===== config.mk =====
export PLATFORM = asap7
export DESIGN_NAME = sar_sequencer
export DESIGN_NICKNAME = d
export VERILOG_FILES = /design/src/rtl/sar_seq_pkg.sv /design/src/rtl/sar_phase_cnt.sv /design/src/rtl/sar_sequencer.sv
export SDC_FILE = /design/constraint.sdc
export NUM_CORES = 1
export LEC_CHECK = 0
export ABC_AREA = 1
export ABC_CLOCK_PERIOD_IN_PS = 410
export BUFFER_PORTS_ARGS = -buffer_cell BUFx2_ASAP7_75t_R
export CAP_MARGIN = 20
export CORE_MARGIN = 1
export CORE_UTILIZATION = 49
export CORNER = TC
export CTS_CLUSTER_DIAMETER = 8
export CTS_CLUSTER_SIZE = 12
export DETAILED_ROUTE_END_ITERATION = 7
export GPL_TIMING_DRIVEN = 0
export PLACE_DENSITY = 0.76
export SKIP_LAST_GASP = 1
export SLEW_MARGIN = 40
export SYNTH_ARGS = -nofsm -noshare
export SYNTH_HDL_FRONTEND = slang
export SYNTH_SLANG_ARGS = --single-unit

===== constraint.sdc =====
# times in ps, capacitances in fF
create_clock -name clk_i -period 410 [get_ports clk_i]
set_input_delay 82 -clock clk_i [delete_from_list [all_inputs] [get_ports clk_i]]
set_output_delay 82 -clock clk_i [all_outputs]
set_load 10 [all_outputs]

===== src/rtl/sar_seq_pkg.sv =====
// Shared types for the SAR conversion-phase sequencer.
package sar_seq_pkg;

    typedef enum logic [2:0] {
        IDLE,
        INIT,
        SAMP,
        COMP,
        UPDATE,
        DONE
    } seq_state_t;

    // Index width that stays at least one bit wide for tiny NBITS.
    function automatic int clog2_min1(input int n);
        return (n <= 2) ? 1 : $clog2(n);
    endfunction

endpackage


===== src/rtl/sar_phase_cnt.sv =====
// Loadable down-counter timing the INIT and SAMP phases; tc_o flags zero.
module sar_phase_cnt #(
    parameter int CNT_W = 8
) (
    input  logic             clk_i,
    input  logic             rst_n_i,
    input  logic             load_i,
    input  logic [CNT_W-1:0] load_val_i,
    input  logic             en_i,
    output logic             tc_o
);

    logic [CNT_W-1:0] cnt_q;

    // Saturates at zero so a phase that overstays never wraps.
    always_ff @(posedge clk_i) begin
        if (!rst_n_i) begin
            cnt_q <= '0;
        end else if (load_i) begin
            cnt_q <= load_val_i;
        end else if (en_i && (cnt_q != '0)) begin
            cnt_q <= cnt_q - 1'b1;
        end
    end

    assign tc_o = (cnt_q == '0);

endmodule


===== src/rtl/sar_sequencer.sv =====
// SAR ADC conversion-phase sequencer driving the clock-gate stage.
// Optional back-to-back conversions when SAR_SEQ_CONT_EN is defined.
//
// state  | meaning
// IDLE   | waiting for start
// INIT   | DAC init strobe, INIT_CYC cycles
// SAMP   | sampling strobe, SAMP_CYC cycles
// COMP   | comparator strobe for bit_idx, 1 cycle
// UPDATE | DAC update strobe for bit_idx, 1 cycle
// DONE   | done pulse, 1 cycle
module sar_sequencer
    import sar_seq_pkg::*;
#(
    parameter int NBITS    = 8,
    parameter int INIT_CYC = 1,
    parameter int SAMP_CYC = 4,
    parameter int CNT_W    = 8,
    parameter int IDX_W    = clog2_min1(NBITS)
) (
    input  logic             clk_i,
    input  logic             rst_n_i,
    input  logic             start_i,
    input  logic             abort_i,
`ifdef SAR_SEQ_CONT_EN
    input  logic             cont_i,
`endif
    output logic             seq_init_o,
    output logic             seq_samp_o,
    output logic             seq_comp_o,
    output logic             seq_update_o,
    output logic [IDX_W-1:0] bit_idx_o,
    output logic             busy_o,
    output logic             done_o
);

    localparam logic [IDX_W-1:0] BIT_MSB   = IDX_W'(NBITS - 1);
    localparam logic [CNT_W-1:0] INIT_LOAD = CNT_W'(INIT_CYC - 1);
    localparam logic [CNT_W-1:0] SAMP_LOAD = CNT_W'(SAMP_CYC - 1);

    seq_state_t       state_q, state_d;
    logic [IDX_W-1:0] bit_idx_q, bit_idx_d;
    logic             seq_init_q, seq_samp_q, seq_comp_q, seq_update_q;
    logic             busy_q, done_q;
    logic             cnt_load, cnt_en, cnt_tc, cont_req;
    logic [CNT_W-1:0] cnt_load_val;

`ifdef SAR_SEQ_CONT_EN
    assign cont_req = cont_i;
`else
    assign cont_req = 1'b0;
`endif

    sar_phase_cnt #(
        .CNT_W (CNT_W)
    ) u_phase_cnt (
        .clk_i      (clk_i),
        .rst_n_i    (rst_n_i),
        .load_i     (cnt_load),
        .load_val_i (cnt_load_val),
        .en_i       (cnt_en),
        .tc_o       (cnt_tc)
    );

    assign cnt_en = (state_q == INIT) || (state_q == SAMP);

    always_comb begin
        state_d      = state_q;
        bit_idx_d    = bit_idx_q;
        cnt_load     = 1'b0;
        cnt_load_val = '0;
        case (state_q)
            IDLE: begin
                if (start_i && !abort_i) begin
                    state_d      = INIT;
                    cnt_load     = 1'b1;
                    cnt_load_val = INIT_LOAD;
                end
            end
            INIT: begin
                if (cnt_tc) begin
                    state_d      = SAMP;
                    cnt_load     = 1'b1;
                    cnt_load_val = SAMP_LOAD;
                end
            end
            SAMP: begin
                if (cnt_tc) begin
                    state_d   = COMP;
                    bit_idx_d = BIT_MSB;
                end
            end
            COMP: state_d = UPDATE;
            UPDATE: begin
                if (bit_idx_q != '0) begin
                    state_d   = COMP;
                    bit_idx_d = bit_idx_q - 1'b1;
                end else begin
                    state_d   = DONE;
                    bit_idx_d = BIT_MSB;
                end
            end
            DONE: begin
                if (cont_req) begin
                    state_d      = INIT;
                    cnt_load     = 1'b1;
                    cnt_load_val = INIT_LOAD;
                end else begin
                    state_d = IDLE;
                end
            end
            default: state_d = IDLE;
        endcase
        // Abort beats every other transition, including a continuous restart.
        if (abort_i && (state_q != IDLE)) begin
            state_d   = IDLE;
            bit_idx_d = BIT_MSB;
            cnt_load  = 1'b0;
        end
    end

    // Outputs are flops decoded from the next state so the gates see clean edges.
    always_ff @(posedge clk_i) begin
        if (!rst_n_i) begin
            state_q      <= IDLE;
            bit_idx_q    <= BIT_MSB;
            seq_init_q   <= 1'b0;
            seq_samp_q   <= 1'b0;
            seq_comp_q   <= 1'b0;
            seq_update_q <= 1'b0;
            busy_q       <= 1'b0;
            done_q       <= 1'b0;
        end else begin
            state_q      <= state_d;
            bit_idx_q    <= bit_idx_d;
            seq_init_q   <= (state_d == INIT);
            seq_samp_q   <= (state_d == SAMP);
            seq_comp_q   <= (state_d == COMP);
            seq_update_q <= (state_d == UPDATE);
            busy_q       <= (state_d == INIT) || (state_d == SAMP) ||
                            (state_d == COMP) || (state_d == UPDATE);
            done_q       <= (state_d == DONE);
        end
    end

    assign seq_init_o   = seq_init_q;
    assign seq_samp_o   = seq_samp_q;
    assign seq_comp_o   = seq_comp_q;
    assign seq_update_o = seq_update_q;
    assign bit_idx_o    = bit_idx_q;
    assign busy_o       = busy_q;
    assign done_o       = done_q;

endmodule

==> impl_metrics.py, run 1 <==
metrics = {
    "run_status": {
        "status": "finished, final reports clean",
    },
    "timing": {
        "min_period_over_period_pct": 63.1,
        "drv_slew": 0,
        "max_freq_mhz": 3860,
        "tns_ps": 0,
        "rsz0062_at_grt": "no",
        "whs_ps": 61.2,
        "hold_viol_final": 0,
        "tightest_slew_ps": 65.8,
        "slew_headroom_pct": 79.4,
        "setup_viol": 0,
        "fin_skew_ps": 4.58,
        "period_needed_ps": 259,
    },
    "route": {
        "wl_per_cell_um": 1.10,
        "vias_per_cell": 5.22,
        "firstDrtPassIters": 2,
        "m4_length_um": 15,
        "wl_m2_um": 84,
        "drc": 0,
        "routed-wl-m3_um": 105,
        "drt_wl_total_um": 213,
        "num_vias": 1012,
        "first_iter_violations": 32,
        "antenna_left": 0,
    },
    "pwr": {
        "irDropWorstVdd_v": 0.00810,
        "power_leakage_nw": 17.0,
        "power_density_nw_per_um2": 15300,
    },
    "clock_network": {
        "cts_tree": "done",
        "hold_buffers": 0,
        "clk_pin_slew_ps": 36,
        "cts_resized": 0,
        "cts_sinks": 20,
        "cts_made_buffers": 3,
        "postCtsSetupRepairBufs": 0,
        "clk_latency_ps": 47,
        "cts.path.max_buffers": 2,
        "root_buffer": "BUFx2",
        "htreeDepth": 1,
    },
    "placed_design": {
        "hpwlAfterDp_um": 182,
        "io_buffers": 12,
        "gp_congestion": 0.496,
    },
    "grt": {
        "grt_max_degree": 13,
        "grt_pass1_vias": 1042,
        "grt_first_pass_wirelength_um": 397,
        "track_usage_pct": 5.09,
        "gr-total-overflow": 0,
    },
    "layout": {
        "antennaDiodeCount": 0,
        "seqCellArea_um2": 5.83,
        "layout_commonest_cell": "INVx1",
        "syn_to_final_growth_pct": 14.5,
        "mostFrequentLayoutCells": "INVx1, DFFHQNx1, BUFx2",
        "multi_input_area_um2": 8.89,
        "final_util_pct": 58.0,
        "fillers": 157,
        "drive_gt1_share_pct": 34.2,
        "nets": 157,
    },
    "min_path": {
        "hold_path.class": "register to register",
        "worstHoldPathCells": 1,
        "min_from": "u_phase_cnt.cnt_q[7]",
    },
    "yosys": {
        "synth_area_um2": 16.4,
        "synth.avg_cell_area_um2": 0.121,
        "synth_warnings": 1,
        "ys_ff_latch": 20,
        "netlist_instances": 136,
        "syn_nets": 140,
        "synthDistinctLibCells": 22,
        "seq_area_frac_synth_pct": 35.5,
    },
    "die": {
        "die_area_um2": 60.7,
        "rows": 21,
        "io_pins": 13,
        "core_um2": 32.5,
        "start_util_pct": 50.6,
        "die_height_um": 7.79,
        "die-width_um": 7.79,
    },
    "setup_path": {
        "required_ps": 443,
        "r2r-start": "state_q[2]",
        "cp-startpoint": "state_q[2]",
        "critical_path.max_fanout": 7,
        "r2r_cells": 9,
        "setup.worst_path.start_class": "register",
        "cp-end-kind": "register",
        "path_class": "register to register",
        "crit_arrival_ps": 291,
    },
    "flow_run": {
        "maxCapViolations": 0,
    },
}
-- cell families (layout without fill, tap and decap cells) --
kind of cell	count (synthesis)	in the layout	synth area share, %
buffers and inverters	35	51	10.4
AOI/OAI and AO/OA	33	33	22.1
DFF	20	20	35.5
and+or+nand+nor	48	48	32.0
-- path summary, 6_finish.rpt --
check                                             to  slack [ps]
worst min-delay path            u_phase_cnt.cnt_q[7]          61
worst max register to register  u_phase_cnt.cnt_q[7]         151
worst max-delay path            u_phase_cnt.cnt_q[7]         151
worst min register to register  u_phase_cnt.cnt_q[7]          61
-- cell usage after synthesis (all sizes together) --
master / instances / share of area [%]
NOR2: 10 / 6.4
AND4: 2 / 1.3
OA21: 7 / 4.3
AO21: 7 / 3.7
AND3: 4 / 2.3
OAI21: 9 / 6.4
DFFHQN: 20 / 35
NOR3: 1 / 0.98
AOI21: 9 / 6.4
INV: 35 / 10
NAND2: 20 / 13
AND2: 8 / 5.0
NAND3: 3 / 2.9
AOI221: 1 / 1.2
-- per-layer routing --
metal	vias up	global-route usage (%)	part of all wire, %
M7	-	0	0
M4	9	2.17	7.0
M5	0	1.82	3.3
M2	522	10.3	39
M1	451	-	-
M6	0	0	0
M3	30	10.6	49
-- sequential cells by signal, summed over array words and instances (netlist names) --
| name | flops |
|---|---|
| seq_comp_o | 1 |
| seq_samp_o | 1 |
| u_phase_cnt.cnt_q | 8 |
| busy_o | 1 |
| seq_init_o | 1 |
| seq_update_o | 1 |
| bit_idx_o | 3 |
| state_q | 3 |
| done_o | 1 |
-- area by class of cell --
type                       instances  area share, %
sequential                        20           31.0
clock buffer                       3           1.16
tap                               42           6.51
clock inverter                     1          0.387
timing repair buffer              12           4.65
multi-input combinational         81           47.3
inverter                          35           9.06
-- per-stage QoR --
step	power (mW)	instances	setup WS, ps	instance area, um2
2_1_floorplan	0.249	136	169	16.4
3_3_place_gp	0.263	190	144	18.5
3_5_place_dp	0.265	190	142	18.5
4_1_cts	0.291	194	151	18.8
5_1_grt	0.301	194	138	18.8
6_report	0.288	194	151	18.8
-- power by group --
group / internal (mW) / switching [mW] / leakage, nW
sequential: 0.0799 / 0.0124 / 4.39
combinational: 0.0563 / 0.113 / 12.3
clock: 0.00862 / 0.0181 / 0.281
-- critical path, stage by stage, from the launching register on --
cell,delay (ps)
DFFHQNx1,78
INVx3,19
NOR2x2,14
NAND2x1,21
NAND2x1,19
NAND2x2,22
INVx5,16
NAND2x2,22
NOR2x2,18
NOR3x1,13
Note: power is estimated with default switching activity, not from simulation.
==> run 2, diff against run 1 <==
ABC_CLOCK_PERIOD_IN_PS = 250   (was 410)
clock period = 250 ps   (was 410 ps; I/O delays follow)
==> run 2 against run 1 <==
Against the previous run:
- routed wire length rose by 13%
- core utilization grew 5.2 points
- global-route usage up 0.22 points
- design area rose by 8.9%
- flip-flop and latch count unchanged
- die area did not move
- worst hold slack got worse by 32 ps
- fmax up 5.5%
- non-clock buffer count is 14 higher
- sequential power increased by 65%
- clock-buffer cell count unchanged
- clock power increased by 68%
- largest cell class unchanged
- highest routed layer unchanged
==> impl_metrics.py, run 2 (same netlist as run 1, synthesis figures left out) <==
metrics = {
    "die": {
        "die_area_um2": 60.7,
        "core_um2": 32.5,
        "die_height_um": 7.79,
        "io_pins": 13,
        "rows": 21,
        "start_util_pct": 50.6,
        "die-width_um": 7.79,
    },
    "timing": {
        "tns_ps": 0,
        "period_needed_ps": 245,
        "max_freq_mhz": 4080,
        "drv_slew": 0,
        "hold_viol_final": 0,
        "rsz0062_at_grt": "yes",
        "tightest_slew_ps": 50.8,
        "fin_skew_ps": 3.75,
        "setup_viol": 0,
        "slew_headroom_pct": 84.1,
        "min_period_over_period_pct": 98.1,
    },
    "layout": {
        "layout_commonest_cell": "INVx1",
        "fin_area_um2": 20.5,
        "fillers": 147,
        "final_util_pct": 63.2,
        "antennaDiodeCount": 0,
        "drive_gt1_share_pct": 45.2,
        "top_register": "u_phase_cnt.cnt_q",
        "largest_reg_flops": 8,
        "nets": 171,
        "syn_to_final_growth_pct": 24.8,
        "mostFrequentLayoutCells": "INVx1, DFFHQNx1, BUFx2",
    },
    "setup_path": {
        "path_class": "register to register",
        "required_ps": 287,
        "crit_arrival_ps": 283,
        "cp-end-kind": "register",
        "setup.worst_path.start_class": "register",
        "critical_path.max_fanout": 5,
    },
    "clock_network": {
        "clk_pin_slew_ps": 36,
        "clk_latency_ps": 48,
        "cts_tree": "done",
        "cts_made_buffers": 3,
        "cts_sinks": 20,
        "cts.path.max_buffers": 2,
        "root_buffer": "BUFx2",
        "htreeDepth": 1,
    },
    "route": {
        "drc": 0,
        "wl_per_cell_um": 1.16,
        "drt_wl_total_um": 241,
        "firstDrtPassIters": 2,
        "antenna_left": 0,
        "vias_per_cell": 5.29,
        "num_vias": 1100,
        "first_iter_violations": 33,
    },
    "pwr": {
        "pwr-share-clk_pct": 8.6,
        "p_sw_mw": 0.253,
        "p_comb_share_pct": 62.4,
        "power_leakage_nw": 20.3,
        "power_density_nw_per_um2": 25600,
        "seq_power_share_pct": 29.0,
        "p_int_mw": 0.271,
        "irDropWorstVdd_v": 0.0141,
        "switching_share_pct": 48.3,
    },
    "grt": {
        "grt_pass1_vias": 1074,
        "grt_max_degree": 13,
        "grt_first_pass_wirelength_um": 415,
        "track_usage_pct": 5.31,
        "gr-total-overflow": 0,
    },
    "placed_design": {
        "place_area_um2": 18.5,
        "hpwlAfterDp_um": 182,
        "gp_congestion": 0.496,
        "io_buffers": 12,
    },
    "flow_run": {
        "maxCapViolations": 0,
    },
    "run_status": {
        "status": "finished, final reports clean",
    },
    "min_path": {
        "hold_path.class": "input port to register",
    },
}
[run 2: area by class of cell]
class,instances,area [um2],share of cell area (%)
clock buffers,3,0.219,1.07
clock inverters,1,0.0729,0.356
inverters,35,1.74,8.46
multi-input cells,81,9.16,44.7
flip-flops and latches,20,5.88,28.7
well taps,42,1.22,5.97
repair buffers,26,2.22,10.8
[run 2: worst max-delay path, cell delays in order (launching register included)]
cell	delay (ps)
DFFHQNx2	86
NAND3x1	31
NOR2x1	26
INVx2	18
OAI21x1	19
NOR2x1	26
OAI21x1	18
INVx2	9
[run 2: worst paths after layout]
check                              end                  from  slack, ps  depth (start not counted)
setup reg to reg  u_phase_cnt.cnt_q[5]            state_q[0]          5                          7
setup / recovery  u_phase_cnt.cnt_q[5]            state_q[0]          5                          7
hold reg to reg   u_phase_cnt.cnt_q[7]  u_phase_cnt.cnt_q[7]         61                          1
hold / removal    u_phase_cnt.cnt_q[1]               rst_n_i         29                          3
[run 2: routing by layer]
| layer | global-route usage, % | wire, um | vias to the layer above |
|---|---|---|---|
| M7 | 0 | 0 | - |
| M6 | 0 | 0 | 0 |
| M5 | 1.82 | 7 | 0 |
| M4 | 2.10 | 18 | 10 |
| M3 | 11.4 | 126 | 32 |
| M2 | 10.6 | 89 | 580 |
| M1 | - | - | 478 |
[run 2: timing repair]
item / 4_1_cts / 5_1_grt
hold buffers: 0 / 0
resized for setup: 3 / 6
cloned: 0 / 0
setup buffers: 5 / 9
setup endpoints to repair: 10 / 12
pin swaps: 2 / 8
[run 2: metrics by stage]
step	total power, mW	setup slack [ps]	instances	hold slack [ps]
floorplan	0.409	8.82	136	58.9
global placement	0.431	-3.60	190	61.0
detailed placement	0.435	-7.01	190	62.5
global route	0.544	-7.23	208	30.0
finish	0.524	4.64	208	29.3
CTS	0.489	-0.783	199	30.9
[run 2: power by group through the flow]
| stage | registers, mW | clock network (mW) | logic [mW] |
|---|---|---|---|
| after floorplan | 0.155 | 0 | 0.254 |
| final | 0.152 | 0.0448 | 0.327 |
| after global routing | 0.153 | 0.0487 | 0.342 |
| after global placement | 0.156 | 0 | 0.275 |
| after CTS | 0.151 | 0.0451 | 0.293 |
| after detailed placement | 0.156 | 0 | 0.279 |
==> run 3, diff against run 2 <==
BUFFER_PORTS_ARGS = -buffer_cell BUFx4_ASAP7_75t_R   (was -buffer_cell BUFx2_ASAP7_75t_R)
==> run 3 against run 2 <==
Against the previous run:
- clock power about the same
- clock skew increased by 0.17 ps
- non-clock buffer count decreased by 3
- design area decreased by 0.71%
- die area unchanged
- worst hold slack improved by 8.8 ps
- highest routed layer unchanged
==> impl_metrics.py, run 3 (same netlist as run 1, synthesis figures left out) <==
metrics = {
    "run_status": {
        "status": "finished, final reports clean",
    },
    "grt": {
        "gr-total-overflow": 0,
        "grt_pass1_vias": 1035,
        "grt_first_pass_wirelength_um": 394,
        "grt_max_degree": 13,
        "track_usage_pct": 4.95,
    },
    "placed_design": {
        "hpwlAfterDp_um": 179,
        "dpl_worst_slack_ps": -6.17,
        "io_buffers": 12,
        "gp_congestion": 0.496,
        "placedCellCount": 190,
    },
    "clock_network": {
        "cts_sinks": 20,
        "hold_buffers": 0,
        "cts_tree": "done",
        "root_buffer": "BUFx2",
        "cts.path.max_buffers": 2,
        "clk_pin_slew_ps": 36,
        "cts_made_buffers": 3,
        "clk_latency_ps": 47,
        "htreeDepth": 1,
    },
    "die": {
        "rows": 21,
        "core_um2": 32.5,
        "start_util_pct": 50.6,
        "die_height_um": 7.79,
        "die_area_um2": 60.7,
        "io_pins": 13,
        "die-width_um": 7.79,
    },
    "timing": {
        "hold_viol_final": 0,
        "min_period_over_period_pct": 98.7,
        "fin_skew_ps": 3.92,
        "period_needed_ps": 247,
        "tightest_slew_ps": 47.5,
        "worst_slack_ps": 3.14,
        "slew_headroom_pct": 85.1,
        "setup_viol": 0,
        "rsz0062_at_grt": "yes",
        "max_freq_mhz": 4050,
        "drv_slew": 0,
    },
    "layout": {
        "mostFrequentLayoutCells": "INVx1, DFFHQNx1, BUFx4",
        "nets": 168,
        "layout_commonest_cell": "INVx1",
        "final_cells": 205,
        "top_register": "u_phase_cnt.cnt_q",
        "fillers": 179,
        "syn_to_final_growth_pct": 23.9,
        "antennaDiodeCount": 0,
        "drive_gt1_share_pct": 41.7,
        "largest_reg_flops": 8,
    },
    "setup_path": {
        "cp-startpoint": "state_q[1]",
        "crit_arrival_ps": 286,
        "critical_path.max_fanout": 5,
        "required_ps": 289,
        "path_class": "register to register",
        "cp-end-kind": "register",
        "setup.worst_path.start_class": "register",
        "r2r-start": "state_q[1]",
    },
    "route": {
        "firstDrtPassIters": 2,
        "routed-wl-m3_um": 114,
        "wl_per_cell_um": 1.12,
        "num_vias": 1064,
        "vias_per_cell": 5.19,
        "first_iter_violations": 23,
        "wl_m2_um": 92,
        "m4_length_um": 18,
        "drc": 0,
        "drt_wl_total_um": 230,
        "antenna_left": 0,
        "top_layer_used": "M5",
    },
    "pwr": {
        "power_leakage_nw": 20.3,
        "irDropWorstVdd_v": 0.0126,
        "power_density_nw_per_um2": 25500,
    },
    "min_path": {
        "hold_path.class": "input port to register",
        "min_from": "rst_n_i",
    },
    "flow_run": {
        "maxCapViolations": 0,
    },
}
## run 3: per-layer routing
metal  vias up  global-route usage (%)
M2         553                    10.7
M5           0                   0.945
M7           -                       0
M3          32                    10.3
M6           0                       0
M1         473                       -
M4           6                    2.10
## run 3: worst paths after layout
| kind | slack [ps] | end | cells after the start |
|---|---|---|---|
| setup / recovery | 3 | seq_update_o | 7 |
| hold reg to reg | 61 | u_phase_cnt.cnt_q[7] | 1 |
| hold / removal | 38 | u_phase_cnt.cnt_q[1] | 3 |
| setup reg to reg | 3 | seq_update_o | 7 |
## run 3: cell type report
type | count | area [um2] | area share [%]
clock inverters | 1 | 0.0729 | 0.358
flip-flops and latches | 20 | 5.88 | 28.9
clock buffers | 3 | 0.219 | 1.07
well taps | 42 | 1.22 | 6.02
inverters | 35 | 1.71 | 8.38
repair buffers | 23 | 2.25 | 11.0
multi-input cells | 81 | 9.01 | 44.3
## run 3: power by group
part / leakage, nW / total (mW) / internal [mW] / switching [mW]
Clock: 0.281 / 0.0446 / 0.0142 / 0.0304
Combinational: 15.5 / 0.321 / 0.124 / 0.197
Sequential: 4.55 / 0.152 / 0.132 / 0.0200
## run 3: worst max-delay path, cell delays in order (launching register included)
cell	delay (ps)
DFFHQNx2	79
INVx2	16
NAND3x1	23
INVx1	26
AOI21x1	19
NAND2x1	18
INVx1	21
AND4x2	36
## run 3: stage by stage
stage	setup TNS, ps	total power, mW	cell area (um2)	hold slack, ps	utilization, %
after floorplan	0	0.409	16.4	58.9	-
after global placement	-3.87	0.436	18.9	61.0	58.2
after detailed placement	-12.7	0.439	18.9	61.5	58.2
after CTS	0	0.496	19.7	38.1	60.7
after global routing	-16.1	0.537	20.4	39.6	62.7
final	0	0.518	20.4	38.1	62.7
## run 3: repair_timing
item / 4_1_cts / 5_1_grt
setup endpoints to repair: 10 / 10
gates resized for setup: 4 / 1
pin swaps: 3 / 4
setup buffers: 5 / 6
